--- src/rtl/dilithium_adapter_pkg.sv ---
// Shared types, opcodes and output-length table for the Dilithium stream adapter.
package dilithium_adapter_pkg;

  typedef enum logic [2:0] {
    StIdle,
    StIssue,
    StRun,
    StDone,
    StErr
  } state_e;

  localparam logic [3:0] OP_KEYGEN = 4'd1;
  localparam logic [3:0] OP_SIGN   = 4'd2;
  localparam logic [3:0] OP_VERIFY = 4'd3;

  localparam logic [1:0] MODE_ILLEGAL = 2'd3;

  // Output length in 32-bit external words, rows L2/L3/L5, columns keygen/sign/verify.
  localparam logic [15:0] OUT_WORDS [3][3] = '{
    '{16'd960,  16'd605,  16'd1},
    '{16'd1488, 16'd824,  16'd1},
    '{16'd1864, 16'd1149, 16'd1}
  };

  function automatic logic [1:0] sec_index(input int unsigned level);
    case (level)
      3:       return 2'd1;
      5:       return 2'd2;
      default: return 2'd0;
    endcase
  endfunction

  function automatic logic [15:0] out_words(input int unsigned level, input logic [1:0] mode);
    if (mode == MODE_ILLEGAL) return 16'd0;
    return OUT_WORDS[sec_index(level)][mode];
  endfunction

  function automatic logic [3:0] op_code(input logic [1:0] mode);
    case (mode)
      2'd0:    return OP_KEYGEN;
      2'd1:    return OP_SIGN;
      2'd2:    return OP_VERIFY;
      default: return 4'd0;
    endcase
  endfunction

endpackage

--- src/rtl/dilithium_sync_fifo.sv ---
// Synchronous FIFO holding core result words until the unpacker drains them.
module dilithium_sync_fifo #(
  parameter int unsigned WIDTH = 64,
  parameter int unsigned DEPTH = 4
) (
  input  logic             clk,
  input  logic             rst,
  input  logic             flush,
  input  logic             wr_en,
  input  logic [WIDTH-1:0] wr_data,
  input  logic             rd_en,
  output logic [WIDTH-1:0] rd_data,
  output logic             full,
  output logic             empty
);

  localparam int unsigned AW = $clog2(DEPTH);

  // Extra MSB on each pointer distinguishes full from empty.
  logic [AW:0]      wr_ptr_q, rd_ptr_q;
  logic [WIDTH-1:0] mem_q [DEPTH];
  logic             do_wr, do_rd;

  assign empty   = (wr_ptr_q == rd_ptr_q);
  assign full    = (wr_ptr_q[AW] != rd_ptr_q[AW]) && (wr_ptr_q[AW-1:0] == rd_ptr_q[AW-1:0]);
  assign do_wr   = wr_en && !full;
  assign do_rd   = rd_en && !empty;
  assign rd_data = mem_q[rd_ptr_q[AW-1:0]];

  // Pointer update; flush empties the buffer in one cycle.
  always_ff @(posedge clk or posedge rst) begin
    if (rst) begin
      wr_ptr_q <= '0;
      rd_ptr_q <= '0;
    end else if (flush) begin
      wr_ptr_q <= '0;
      rd_ptr_q <= '0;
    end else begin
      if (do_wr) wr_ptr_q <= wr_ptr_q + 1'b1;
      if (do_rd) rd_ptr_q <= rd_ptr_q + 1'b1;
    end
  end

  // Storage array, no reset needed since reads are gated by empty.
  always_ff @(posedge clk) begin
    if (do_wr && !flush) mem_q[wr_ptr_q[AW-1:0]] <= wr_data;
  end

endmodule

--- src/rtl/dilithium_stream_adapter.sv ---
// Bridges a narrow external stream to a wide Dilithium core: opcode issue,
// input lane packing, buffered result unpacking and output length tracking.
module dilithium_stream_adapter
  import dilithium_adapter_pkg::*;
#(
  parameter int unsigned SEC_LEVEL  = 2,
  parameter int unsigned EXT_W      = 32,
  parameter int unsigned CORE_W     = 64,
  parameter int unsigned FIFO_DEPTH = 4
) (
  input  logic              clk,
  input  logic              rst,
  input  logic              start,
  input  logic [1:0]        mode,
  input  logic              valid_i,
  output logic              ready_i,
  input  logic [EXT_W-1:0]  data_i,
  output logic              valid_o,
  input  logic              ready_o,
  output logic [EXT_W-1:0]  data_o,
  output logic              done_o,
  output logic              err_o,
  output logic [3:0]        core_op_o,
  output logic              core_op_valid_o,
  input  logic              core_op_ready_i,
  output logic [CORE_W-1:0] core_in_data_o,
  output logic              core_in_valid_o,
  input  logic              core_in_ready_i,
  input  logic [CORE_W-1:0] core_out_data_i,
  input  logic              core_out_valid_i,
  output logic              core_out_ready_o
);

  localparam int unsigned RATIO = CORE_W / EXT_W;
  localparam int unsigned LW    = (RATIO > 1) ? $clog2(RATIO) : 1;
  localparam int unsigned CW    = $clog2(RATIO + 1);
  localparam logic [CW-1:0] FILL_FULL = CW'(RATIO);
  localparam logic [LW-1:0] LANE_LAST = LW'(RATIO - 1);

  state_e            state_q;
  logic [1:0]        mode_q;
  logic [3:0]        core_op_q;
  logic              core_op_valid_q, done_q, err_q;
  logic [15:0]       out_cnt_q;
  logic [LW-1:0]     out_lane_q;
  logic [CW-1:0]     fill_q;
  logic [CORE_W-1:0] pack_q;

  logic              run, start_ok, clear;
  logic              pack_full, pack_accept, in_hs, out_hs, last_word;
  logic [CW-1:0]     in_lane;
  logic [15:0]       target;
  logic              fifo_push, fifo_pop, fifo_full, fifo_empty;
  logic [CORE_W-1:0] fifo_rdata;

  assign run         = (state_q == StRun);
  assign start_ok    = (state_q == StIdle) && start && (mode != MODE_ILLEGAL);
  assign clear       = start_ok || (state_q == StDone) || (state_q == StErr);
  assign pack_full   = (fill_q == FILL_FULL);
  assign pack_accept = core_in_valid_o && core_in_ready_i;
  assign in_hs       = valid_i && ready_i;
  // A lane arriving while the full word leaves restarts the packer at lane 0.
  assign in_lane     = pack_accept ? '0 : fill_q;

  assign ready_i          = run && !(pack_full && !core_in_ready_i);
  assign core_in_valid_o  = run && pack_full;
  assign core_in_data_o   = pack_q;
  assign core_out_ready_o = run && !fifo_full;
  assign fifo_push        = core_out_valid_i && core_out_ready_o;

  assign valid_o   = run && !fifo_empty;
  assign out_hs    = valid_o && ready_o;
  assign target    = out_words(SEC_LEVEL, mode_q);
  assign last_word = out_hs && ((out_cnt_q + 16'd1) == target);
  // The final word of an operation drops whatever lanes remain in the head.
  assign fifo_pop  = out_hs && ((out_lane_q == LANE_LAST) || last_word);

  assign core_op_o       = core_op_q;
  assign core_op_valid_o = core_op_valid_q;
  assign done_o          = done_q;
  assign err_o           = err_q;

  // Select the current lane of the FIFO head; zero when nothing is presented.
  always_comb begin
    data_o = '0;
    for (int k = 0; k < RATIO; k++) begin
      if (valid_o && (out_lane_q == LW'(k))) data_o = fifo_rdata[k*EXT_W +: EXT_W];
    end
  end

  // Control FSM with registered opcode and status pulses.
  always_ff @(posedge clk or posedge rst) begin
    if (rst) begin
      state_q         <= StIdle;
      mode_q          <= 2'd0;
      core_op_q       <= 4'd0;
      core_op_valid_q <= 1'b0;
      done_q          <= 1'b0;
      err_q           <= 1'b0;
    end else begin
      done_q <= 1'b0;
      err_q  <= 1'b0;
      unique case (state_q)
        StIdle: begin
          if (start) begin
            if (mode == MODE_ILLEGAL) begin
              state_q <= StErr;
              err_q   <= 1'b1;
            end else begin
              mode_q          <= mode;
              core_op_q       <= op_code(mode);
              core_op_valid_q <= 1'b1;
              state_q         <= StIssue;
            end
          end
        end
        StIssue: begin
          if (core_op_ready_i) begin
            core_op_q       <= 4'd0;
            core_op_valid_q <= 1'b0;
            state_q         <= StRun;
          end
        end
        StRun: begin
          if (last_word) begin
            state_q <= StDone;
            done_q  <= 1'b1;
          end
        end
        StDone:  state_q <= StIdle;
        StErr:   state_q <= StIdle;
        default: state_q <= StIdle;
      endcase
    end
  end

  // Packer fill state, unpacker lane pointer and output word counter.
  always_ff @(posedge clk or posedge rst) begin
    if (rst) begin
      out_cnt_q  <= '0;
      out_lane_q <= '0;
      fill_q     <= '0;
      pack_q     <= '0;
    end else if (clear) begin
      out_cnt_q  <= '0;
      out_lane_q <= '0;
      fill_q     <= '0;
      pack_q     <= '0;
    end else begin
      if (out_hs) begin
        out_cnt_q  <= out_cnt_q + 16'd1;
        out_lane_q <= fifo_pop ? '0 : out_lane_q + 1'b1;
      end
      if (pack_accept) fill_q <= in_hs ? CW'(1) : '0;
      else if (in_hs)  fill_q <= fill_q + CW'(1);
      if (in_hs) begin
        for (int k = 0; k < RATIO; k++) begin
          if (in_lane == CW'(k)) pack_q[k*EXT_W +: EXT_W] <= data_i;
        end
      end
    end
  end

  dilithium_sync_fifo #(
    .WIDTH (CORE_W),
    .DEPTH (FIFO_DEPTH)
  ) u_fifo (
    .clk     (clk),
    .rst     (rst),
    .flush   (clear),
    .wr_en   (fifo_push),
    .wr_data (core_out_data_i),
    .rd_en   (fifo_pop),
    .rd_data (fifo_rdata),
    .full    (fifo_full),
    .empty   (fifo_empty)
  );

endmodule

--- config.mk ---
export PLATFORM = asap7
export DESIGN_NAME = dilithium_stream_adapter
export DESIGN_NICKNAME = d
export VERILOG_FILES = /design/src/rtl/dilithium_adapter_pkg.sv /design/src/rtl/dilithium_sync_fifo.sv /design/src/rtl/dilithium_stream_adapter.sv
export SDC_FILE = /design/constraint.sdc
export NUM_CORES = 1
export LEC_CHECK = 0
export BUFFER_PORTS_ARGS = -buffer_cell BUFx2_ASAP7_75t_R
export CORE_MARGIN = 0.75
export CORE_UTILIZATION = 45
export CORNER = TC
export CTS_BUF_LIST = BUFx16f_ASAP7_75t_R
export CTS_CLUSTER_DIAMETER = 15
export DETAILED_ROUTE_END_ITERATION = 10
export GPL_TIMING_DRIVEN = 0
export HOLD_SLACK_MARGIN = 5.0
export PLACE_DENSITY = 0.68
export SKIP_CTS_REPAIR_TIMING = 1
export SYNTH_ARGS = -nofsm -noshare
export SYNTH_HDL_FRONTEND = slang
export SYNTH_HIERARCHICAL = 1
export SYNTH_MINIMUM_KEEP_SIZE = 0
export SYNTH_SLANG_ARGS = --single-unit
--- constraint.sdc ---
# times in ps, capacitances in fF
create_clock -name clk -period 651 [get_ports clk]
set_clock_uncertainty 15 [all_clocks]
set_input_delay 65.1 -clock clk [delete_from_list [all_inputs] [get_ports clk]]
set_output_delay 65.1 -clock clk [all_outputs]
set_load 3 [all_outputs]
=== Word-level counts from Yosys, hierarchy flattened ===
Memories as Yosys holds them, arrays and structs flattened.
Cells that the tools add are included.

* Bits in registers: 101
* RAM bits: 256
* Input port bits: 106
* Memories kept: 1

{| class="wikitable"
|+ Memory list
! name !! words !! bits a word !! rd ports !! clocked after Yosys merged registers in !! write ports !! RTL line !! RTL
|-
| u_fifo.mem_q || 4 || 64 || 1 || 0 || 1 || dilithium_sync_fifo.sv:21 || <nowiki>logic [WIDTH-1:0] mem_q [DEPTH];</nowiki>
|}

* Add/subtract/negate cells: 5
* Magnitude comparators: 1
* Eq/ne operators: 19
* Muxes and demuxes: 47
* Bitwise gates (word level): 3
* Reduce and logical (&&, ||, !) cells: 43

{| class="wikitable"
|+ Operators by type and width
! cell !! number
|-
| 32-bit 2-to-1 mux || 4
|-
| 64-bit 2-to-1 mux || 2
|-
| 16-bit 2-to-1 mux || 6
|-
| 16-bit binary-select mux with 2-bit select || 1
|-
| 3-bit 2-to-1 mux || 8
|-
| 1-bit logical AND || 19
|-
| 16-bit by 1-bit adder with 16-bit output (second input constant) || 1
|-
| 16-bit equality test || 1
|-
| 1-bit 2-to-1 mux || 15
|-
| 2-bit nonzero test || 7
|-
| 4-bit 2-to-1 mux || 3
|-
| 3-bit one-hot mux with 3 select lines || 1
|-
| 2-bit equality test (second input constant) || 4
|-
| 2-bit 2-to-1 mux || 4
|-
| 2-bit inequality test (second input constant) || 4
|-
| 4-bit one-hot mux with 2 select lines || 1
|-
| 3-bit by 1-bit adder with 3-bit output (second input constant) || 2
|-
| 3-bit by 2-bit equality test with 1-bit output (second input constant) || 2
|-
| 2-bit one-hot mux with 3 select lines || 1
|-
| 3-bit AND reduction || 2
|-
| 1-bit logical NOT || 5
|-
| 2-bit by 1-bit equality test with 1-bit output (second input constant) || 2
|-
| 2-bit logical NOT || 2
|-
| 2-bit AND reduction || 2
|-
| other kinds (16) || 19
|}

=== Depth between registers and ports, before layout ===
Gate-level depths: netlist of run 1.

* Depth after elaboration: 12
* Gate-level depth with buffers: 13

=== Hierarchy ===
Netlist of run 1, hierarchy kept.

{| class="wikitable"
|+ Modules (own cells, without submodules)
! module !! instances !! cells each !! area each (sq um) !! sequential area each (sq um)
|-
| dilithium_sync_fifo || 1 || 1455 || 178.066 || 76.924
|-
| dilithium_stream_adapter || 1 || 579 || 77.551 || 35.254
|}

=== Worst setup path before layout of run 1 ===
OpenSTA, ideal clock, no wires.

* Path type: reg2reg
* Start: register out_cnt_q[0]
* End: register u_fifo.rd_ptr_q[2]
* Library setup time: 19.0 ps
* Arrival time: 477.4 ps
* Data required time: 617.0 ps
* Setup slack: 139.7 ps
* Stages on the path, launching flop included: 12
* Clock period less this slack: 511.3 ps
* Cell sequence: DFFASRHQNx1 OR5x1 BUFx3 OR5x1 OR4x1 XOR2x2 OR3x1 OR5x1 AOI21x1 OA31x2 AND5x1 AO21x1

* Longest elaborated chain between the ends: 7

{| class="wikitable"
|+ RTL lines
! item !! RTL line !! RTL
|-
| start, declared || dilithium_stream_adapter.sv:44 || <nowiki>logic [15:0] out_cnt_q;</nowiki>
|-
| start signal, assigned || dilithium_stream_adapter.sv:151 || <nowiki>out_cnt_q <= out_cnt_q + 16'd1;</nowiki>
|-
| 16-bit by 1-bit adder with 16-bit output || dilithium_stream_adapter.sv:74 || <nowiki>assign last_word = out_hs && ((out_cnt_q + 16'd1) == target);</nowiki>
|-
| 16-bit equality test || dilithium_stream_adapter.sv:74 ||
|-
| 1-bit logical AND || dilithium_stream_adapter.sv:74 ||
|-
| 1-bit logical OR || dilithium_stream_adapter.sv:76 || <nowiki>assign fifo_pop = out_hs && ((out_lane_q == LANE_LAST) || last_word);</nowiki>
|-
| 1-bit logical AND || dilithium_stream_adapter.sv:76 ||
|-
| named net fifo_pop || dilithium_stream_adapter.sv:53 || <nowiki>logic fifo_push, fifo_pop, fifo_full, fifo_empty;</nowiki>
|-
| 1-bit logical AND || dilithium_sync_fifo.sv:27 || <nowiki>assign do_rd = rd_en && !empty;</nowiki>
|-
| 2-bit nonzero test (no source line) || -- ||
|-
| end signal, assigned || dilithium_sync_fifo.sv:40 || <nowiki>if (do_rd) rd_ptr_q <= rd_ptr_q + 1'b1;</nowiki>
|-
| end, declared || dilithium_sync_fifo.sv:20 || <nowiki>logic [AW:0] wr_ptr_q, rd_ptr_q;</nowiki>
|}

The timed path passes the listed nets, and every way through them passes these cells.
A chain may end at the register's enable or synchronous reset.

=== Final worst setup path of run 1 ===
* Start: register state_q[1]
* End: memory u_fifo.mem_q[1][21]

* Longest elaborated chain between the ends: 9
* Elaborated cells between the ends (all ways): 15
* Those cells by class: eq/ne: 3; mux: 2; reduce/logical: 10

{| class="wikitable"
|+ RTL lines
! item !! RTL line !! RTL
|-
| start, declared || dilithium_stream_adapter.sv:40 || <nowiki>state_e state_q;</nowiki>
|-
| start signal, assigned || dilithium_stream_adapter.sv:94 || <nowiki>state_q <= StIdle;</nowiki>
|-
| start signal, assigned || dilithium_stream_adapter.sv:107 || <nowiki>state_q <= StErr;</nowiki>
|-
| start signal, assigned || dilithium_stream_adapter.sv:113 || <nowiki>state_q <= StIssue;</nowiki>
|-
| 3-bit logical NOT || dilithium_stream_adapter.sv:57 || <nowiki>assign start_ok = (state_q == StIdle) && start && (mode != MODE_ILLEGAL);</nowiki>
|-
| 1-bit logical AND (2 in series) || dilithium_stream_adapter.sv:57 ||
|-
| 1-bit logical OR || dilithium_stream_adapter.sv:58 || <nowiki>assign clear = start_ok || (state_q == StDone) || (state_q == StErr);</nowiki>
|-
| 1-bit logical OR * || dilithium_stream_adapter.sv:58 ||
|-
| named net clear || dilithium_stream_adapter.sv:49 || <nowiki>logic run, start_ok, clear;</nowiki>
|-
| 1-bit logical NOT * || dilithium_sync_fifo.sv:46 || <nowiki>if (do_wr && !flush) mem_q[wr_ptr_q[AW-1:0]] <= wr_data;</nowiki>
|-
| 1-bit logical AND * || dilithium_sync_fifo.sv:46 ||
|-
| 1-bit 2-to-1 mux * || dilithium_sync_fifo.sv:46 ||
|-
| 1-bit 2-to-1 mux (not written as such) * || dilithium_sync_fifo.sv:46 ||
|-
| end, declared || dilithium_sync_fifo.sv:21 ||
|}

Mark *: on every way through the listed nets, which the timed path passes. The rest lies on a longest branch.

==> results of run 1 <==
-- per-layer routing --
| layer | share of wire | wire length [um] | up-vias | global-route usage |
|---|---|---|---|---|
| M6 | 0 | 0 | 0 | 0 |
| M1 | - | - | 7546 | - |
| M3 | 0.49 | 3260 | 1427 | 0.247 |
| M2 | 0.37 | 2470 | 10800 | 0.282 |
| M7 | 0 | 0 | - | 0 |
| M4 | 0.11 | 708 | 169 | 0.0294 |
| M5 | 0.027 | 179 | 0 | 0.0229 |
-- layout make-up --
cell class,instances,share of cell area
clock inverter,13,0.00301
tap,176,0.0173
buffer,172,0.0488
clock buffer,23,0.0249
tie,101,0.0149
timing repair buffer,302,0.0765
sequential,355,0.379
multi-input combinational,1215,0.393
inverter,289,0.0429
-- power by group --
part / total, mW / switching, mW / internal (mW)
combinational: 0.891 / 0.446 / 0.444
clock: 0.487 / 0.236 / 0.250
sequential: 1.06 / 0.104 / 0.959
-- stage by stage --
step | setup WS [ps] | util | cell area, um2
2_1_floorplan | 140 | - | 260
3_3_place_gp | 113 | 0.495 | 280
3_5_place_dp | 109 | 0.497 | 281
4_1_cts | 107 | 0.511 | 289
5_1_grt | 84.6 | 0.523 | 296
6_report | 102 | 0.523 | 296
-- kinds of logic (layout without fill, tap and decap cells) --
kind of cell / after synthesis / in the layout / share of synthesized area
AND/OR/NAND/NOR: 497 / 497 / 0.173
flip-flops: 355 / 355 / 0.439
buffers and inverters: 461 / 799 / 0.106
other: 3 / 101 / 0.000513
XOR/XNOR: 18 / 18 / 0.0113
AO/OA/AOI/OAI: 700 / 700 / 0.270
-- cell usage in the layout, fill, tap and decap left out, types with 3 or more instances in the layout --
| cell type | count |
|---|---|
| AND2x2 | 47 |
| AND3x1 | 241 |
| AND4x1 | 5 |
| AND5x1 | 3 |
| AO21x1 | 421 |
| AO21x2 | 40 |
| AO22x1 | 15 |
| AO32x1 | 12 |
| AOI21x1 | 68 |
| BUFx16f | 24 |
| BUFx2 | 431 |
| BUFx3 | 19 |
| BUFx4f | 3 |
| BUFx6f | 18 |
| DFFASRHQNx1 | 99 |
| DFFHQNx1 | 256 |
| INVx1 | 291 |
| INVx2 | 5 |
| NAND2x1 | 93 |
| NAND2x2 | 3 |
| NOR2x1 | 77 |
| OA211x2 | 110 |
| OA21x2 | 13 |
| OAI21x1 | 17 |
| OR3x1 | 13 |
| OR4x1 | 6 |
| OR5x1 | 4 |
| TIEHIx1 | 99 |
| XNOR2x2 | 12 |
| XOR2x2 | 6 |
-- final timing paths --
check	from	endpoint	slack [ps]	cells after the start
setup reg to reg	state_q[1]	u_fifo/mem_q[1][21]	102	12
max in group asynchronous	rst	core_in_data_o[50]	461	7
hold reg to reg	core_op_valid_o	core_op_valid_o	42	1
min in group asynchronous	rst	u_fifo/wr_ptr_q[2]	19	4
hold / removal	start	err_o	9	2
setup / recovery	state_q[1]	u_fifo/mem_q[1][21]	102	12
-- state kept, by name, summed over array words and instances (netlist names) --
register / flops
core_in_data_o: 64
u_fifo/rd_ptr_q: 3
core_op_valid_o: 1
core_op_o: 2
out_cnt_q: 16
u_fifo/mem_q: 256
out_lane_q: 1
u_fifo/wr_ptr_q: 3
done_o: 1
state_q: 3
fill_q: 2
mode_q: 2
err_o: 1
-- critical path: stages (launching register included) --
cell and delay (ps):
DFFASRHQNx1 74, AND2x2 37, AND3x1 22, NAND2x1 44
AND3x1 38, BUFx2 32, INVx1 30, INVx1 42
AND4x1 54, BUFx2 45, BUFx2 43, AND3x1 31
AO21x1 17
==> summary.txt, run 1 <==
worst-path fanout max: 10
sequential share of the synthesized area: 0.439
Post-synth top cells: AO21x1, INVx1, DFFHQNx1, AND3x1, BUFx2
WHS: 8.56 ps
max-cap check violation count: 0
Peak VDD IR: 2530 uV
Ys Warns: 33
Hold Crit Class: in2reg
Worst EP arrival: 593 ps
Fmax achieved: 1820 MHz
total wire length: 6620 um
I/O Buffers: 210
Tmin final: 549 ps
synth top area cells: DFFHQNx1, DFFASRHQNx1, AO21x1
Yosys top cell area share: 0.292
share of layout cells above drive strength 1: 0.301
Syn-to-layout area delta: 15.8%
kind of critical path: reg2reg
Overall Power: 2.44 mW
fin. max-slew vios: 0
P per Cell Area: 8250 nW/um2
first-pass GRT wire length: 9730 um
Tcrit/Tclk final: 0.844
total CTS buffers: 21
worst slew pin tran: 87.8 ps
Slew HR: 0.726
Critical Path End Type: register
antenna cells: 0
synthesized area: 256 um2
RSZ-0062 raised after global routing: no
GPL Wtd Cong: 0.648
Total GRT Usage: 0.120
Top FF cell, synth: DFFHQNx1
crit path launch type: register
clock latency on the worst-skew pair: 75 ps
DR vias: 19.9k
CTS tree: built
setup TNS: 0 ps
Initial Util: 0.452
Core ar.: 566 um2
CTS Sinks: 355
Longest Clk Path Bufs: 3
most instantiated library cell after synthesis: AO21x1
required time of the critical path: 694 ps
leading area contributor after synthesis: DFFHQNx1
Placed Cells: 2,520
pin count of the biggest net entering global routing: 41
Mapped Cells: 2,034
# setup viols final: 0
multi-input logic area: 116 um2
Layout fillers: 2,971
vias in the first global route: 17.5k
syn avg cell area: 0.126 um2
DRT Pass-1 Iters: 4
P_leak: 274 nW
nets: 2,563
Clk pin slew, worst setup/hold paths: 15 ps
outcome: finished clean
Hold Fails Final Rpt: 0
Reg area: 112 um2
Synth Register Bits: 355
Die Height: 25.3 um
Non-Filler Instances: 2,646
chip width: 25.3 um
total I/O pin count: 213
root buffer cell: BUFx16f
remaining routing DRC violations: 0
post-synthesis async set-or-reset flop share: 0.279
Die ar.: 642 um2
Site Rows: 88
vias per cell: 7.54
synth unique cells: 37
hpwl dp: 4880 um
post-route ant nets: 0
CTS H-tree depth: 1
First DRT Iteration DRCs: 400
Avg WL per Cell: 2.50 um
Congestion Overflow GR: 0
(Power assumes the default switching activity.)
==> inputs of run 2 (changes only) <==
clock period = 520 ps   (was 651 ps; I/O delays follow)
==> summary.txt, run 2 (synthesized netlist as in run 1, its figures left out) <==
outcome: finished clean
WHS Endpoint: u_fifo/mem_q[3][55]
root buffer cell: BUFx16f
Critical Path Max Stage Delay: 76 ps (+2 ps)
Site Rows: 88 (unchanged)
Longest Clk Path Bufs: 3 (unchanged)
Layout fillers: 2,978 (+0.24%)
final instance area: 302 um2 (+2.2%)
Fmax achieved: 1940 MHz (+6.3%)
Placed Cells: 2,520 (unchanged)
CTS Sinks: 355 (unchanged)
Hold Fails Final Rpt: 0 (unchanged)
total I/O pin count: 213 (unchanged)
Tmin final: 517 ps (-32.7 ps)
Reg area: 112 um2 (unchanged)
remaining routing DRC violations: 0 (unchanged)
vias in the first global route: 17.5k (unchanged)
crit path launch type: register
nets: 2,646 (+3.2%)
Tcrit/Tclk final: 0.994 (+0.150)
Die ar.: 642 um2 (unchanged)
worst-path fanout max: 6 (-4)
hold path start: core_out_data_i[55]
Worst EP arrival: 557 ps (-35 ps)
commonest non-fill, non-tap cell in the layout: BUFx2
sequential share of power: 0.433 (-0.003)
I/O Buffers: 210 (unchanged)
P_leak: 282 nW (+2.9%)
CTS tree: built
total CTS buffers: 21 (unchanged)
critical path's most frequent cell: OR5x1
P per Cell Area: 10,200 nW/um2 (+23%)
most frequent cells in the layout: BUFx2, AO21x1, INVx1
pin count of the biggest net entering global routing: 41 (unchanged)
clock power share: 0.198 (about the same)
first-pass GRT wire length: 9730 um (unchanged)
GPL Wtd Cong: 0.648 (unchanged)
Total GRT Usage: 0.120 (unchanged)
Slew HR: 0.746 (+0.0207)
Clk pin slew, worst setup/hold paths: 19 ps (+3 ps)
Peak VDD IR: 3200 uV (+26%)
CP max stage cell: DFFASRHQNx1
total wire length: 6740 um (+1.7%)
post-route ant nets: 0 (unchanged)
Die Height: 25.3 um (unchanged)
hold path depth: 3 (+1)
sw frac: 0.322 (about the same)
share of layout cells above drive strength 1: 0.325 (+0.0243)
Crit. path cell count: 11 (-1)
Syn-to-layout area delta: 18.3%
Non-Filler Instances: 2,729 (+3.1%)
max-cap check violation count: 0 (unchanged)
RR Startpoint: out_cnt_q[1]
crit-path cells: OR5x1, BUFx3, OR5x1, OR4x1, XOR2x2, OR3x1, OR5x1, AOI21x1, OA31x2, AND5x1, AO21x1
clock latency on the worst-skew pair: 75 ps (about the same)
hpwl dp: 4880 um (unchanged)
Initial Util: 0.452 (unchanged)
Crit. Startpoint: out_cnt_q[1]
Hold Crit Class: in2reg
switching pwr: 0.989 mW (+26%)
# setup viols final: 0 (unchanged)
Critical Path End Type: register
kind of critical path: reg2reg
First DRT Iteration DRCs: 388 (-3.0%)
Core ar.: 566 um2 (unchanged)
R2R cell count: 11 (-1)
fin. max-slew vios: 0 (unchanged)
r2r endpoint: u_fifo/rd_ptr_q[2]
placed inst area: 281 um2 (unchanged)
chip width: 25.3 um (unchanged)
CP delay by family, top: simple AND/OR/NAND/NOR gates
CTS H-tree depth: 1 (unchanged)
DRT Pass-1 Iters: 4 (unchanged)
antenna cells: 0 (unchanged)
Internal Power: 2.08 mW (+26%)
multi-input logic area: 116 um2 (about the same)
max reg flops: 256 (unchanged)
vias per cell: 7.46 (-1.1%)
Congestion Overflow GR: 0 (unchanged)
Core Util, Final: 0.534 (+0.0113)
WP buf/inv: 1 (-4)
worst slew pin tran: 81.2 ps (-6.64 ps)
Overall Power: 3.07 mW (+26%)
Avg WL per Cell: 2.47 um (-1.4%)
DR vias: 20.3k (+2.0%)
required time of the critical path: 561 ps (-134 ps)
Comb power frac: 0.369 (+0.004)
r2r setup slk: 3 ps (-98 ps)
RSZ-0062 raised after global routing: yes
-- run 2: layout make-up --
type,instances,share of cell area
multi-input cells,1215,0.385
repair buffers,385,0.0955
well taps,176,0.0170
flip-flops and latches,355,0.371
clock buffers,23,0.0244
tie cells,101,0.0146
clock inverters,13,0.00294
inverters,289,0.0420
plain buffers,172,0.0480
-- run 2: worst register-to-register path, stage delays in order (launching register included) --
cell         delay [ps]
DFFASRHQNx1          76
OR5x1                52
BUFx3                23
OR5x1                66
OR4x1                46
XOR2x2               29
OR3x1                28
OR5x1                49
AOI21x1              19
OA31x2               36
AND5x1               42
AO21x1               17
-- run 2: through the flow --
stage	TNS [ps]	hold WS (ps)	worst slack, ps
detailed placement	-3115	42.4	-21.8
finish	0	6.10	3.29
global placement	-2493	42.9	-18.2
floorplan	0	28.5	8.67
global route	-9.13	5.40	-9.13
CTS	-3541	-27.5	-24.0
-- run 2: metal layers --
layer,wire [um],part of all wire,up-vias,global-route usage
M1,-,-,7712,-
M2,2510,0.37,11100,0.282
M3,3340,0.50,1394,0.247
M4,707,0.10,170,0.0294
M5,184,0.027,0,0.0229
M6,0,0,0,0
M7,0,0,-,0
-- run 2: worst max-delay path by stage --
stage / endpoint / slack (ps)
after floorplan: u_fifo/rd_ptr_q[2] / 9
after global routing: u_fifo/rd_ptr_q[2] / -9
after CTS: u_fifo/mem_q[1][21] / -24
final: u_fifo/rd_ptr_q[2] / 3
after global placement: u_fifo/mem_q[2][33] / -18
after detailed placement: u_fifo/mem_q[2][33] / -22
-- run 2: power groups by stage --
stage                     combinational (mW)  clock (mW)  sequential (mW)
after global routing                    1.18       0.635             1.34
after CTS                               1.10       0.612             1.33
final                                   1.13       0.609             1.33
after global placement                  1.08           0             1.36
after floorplan                        0.885           0             1.34
after detailed placement                1.09           0             1.36
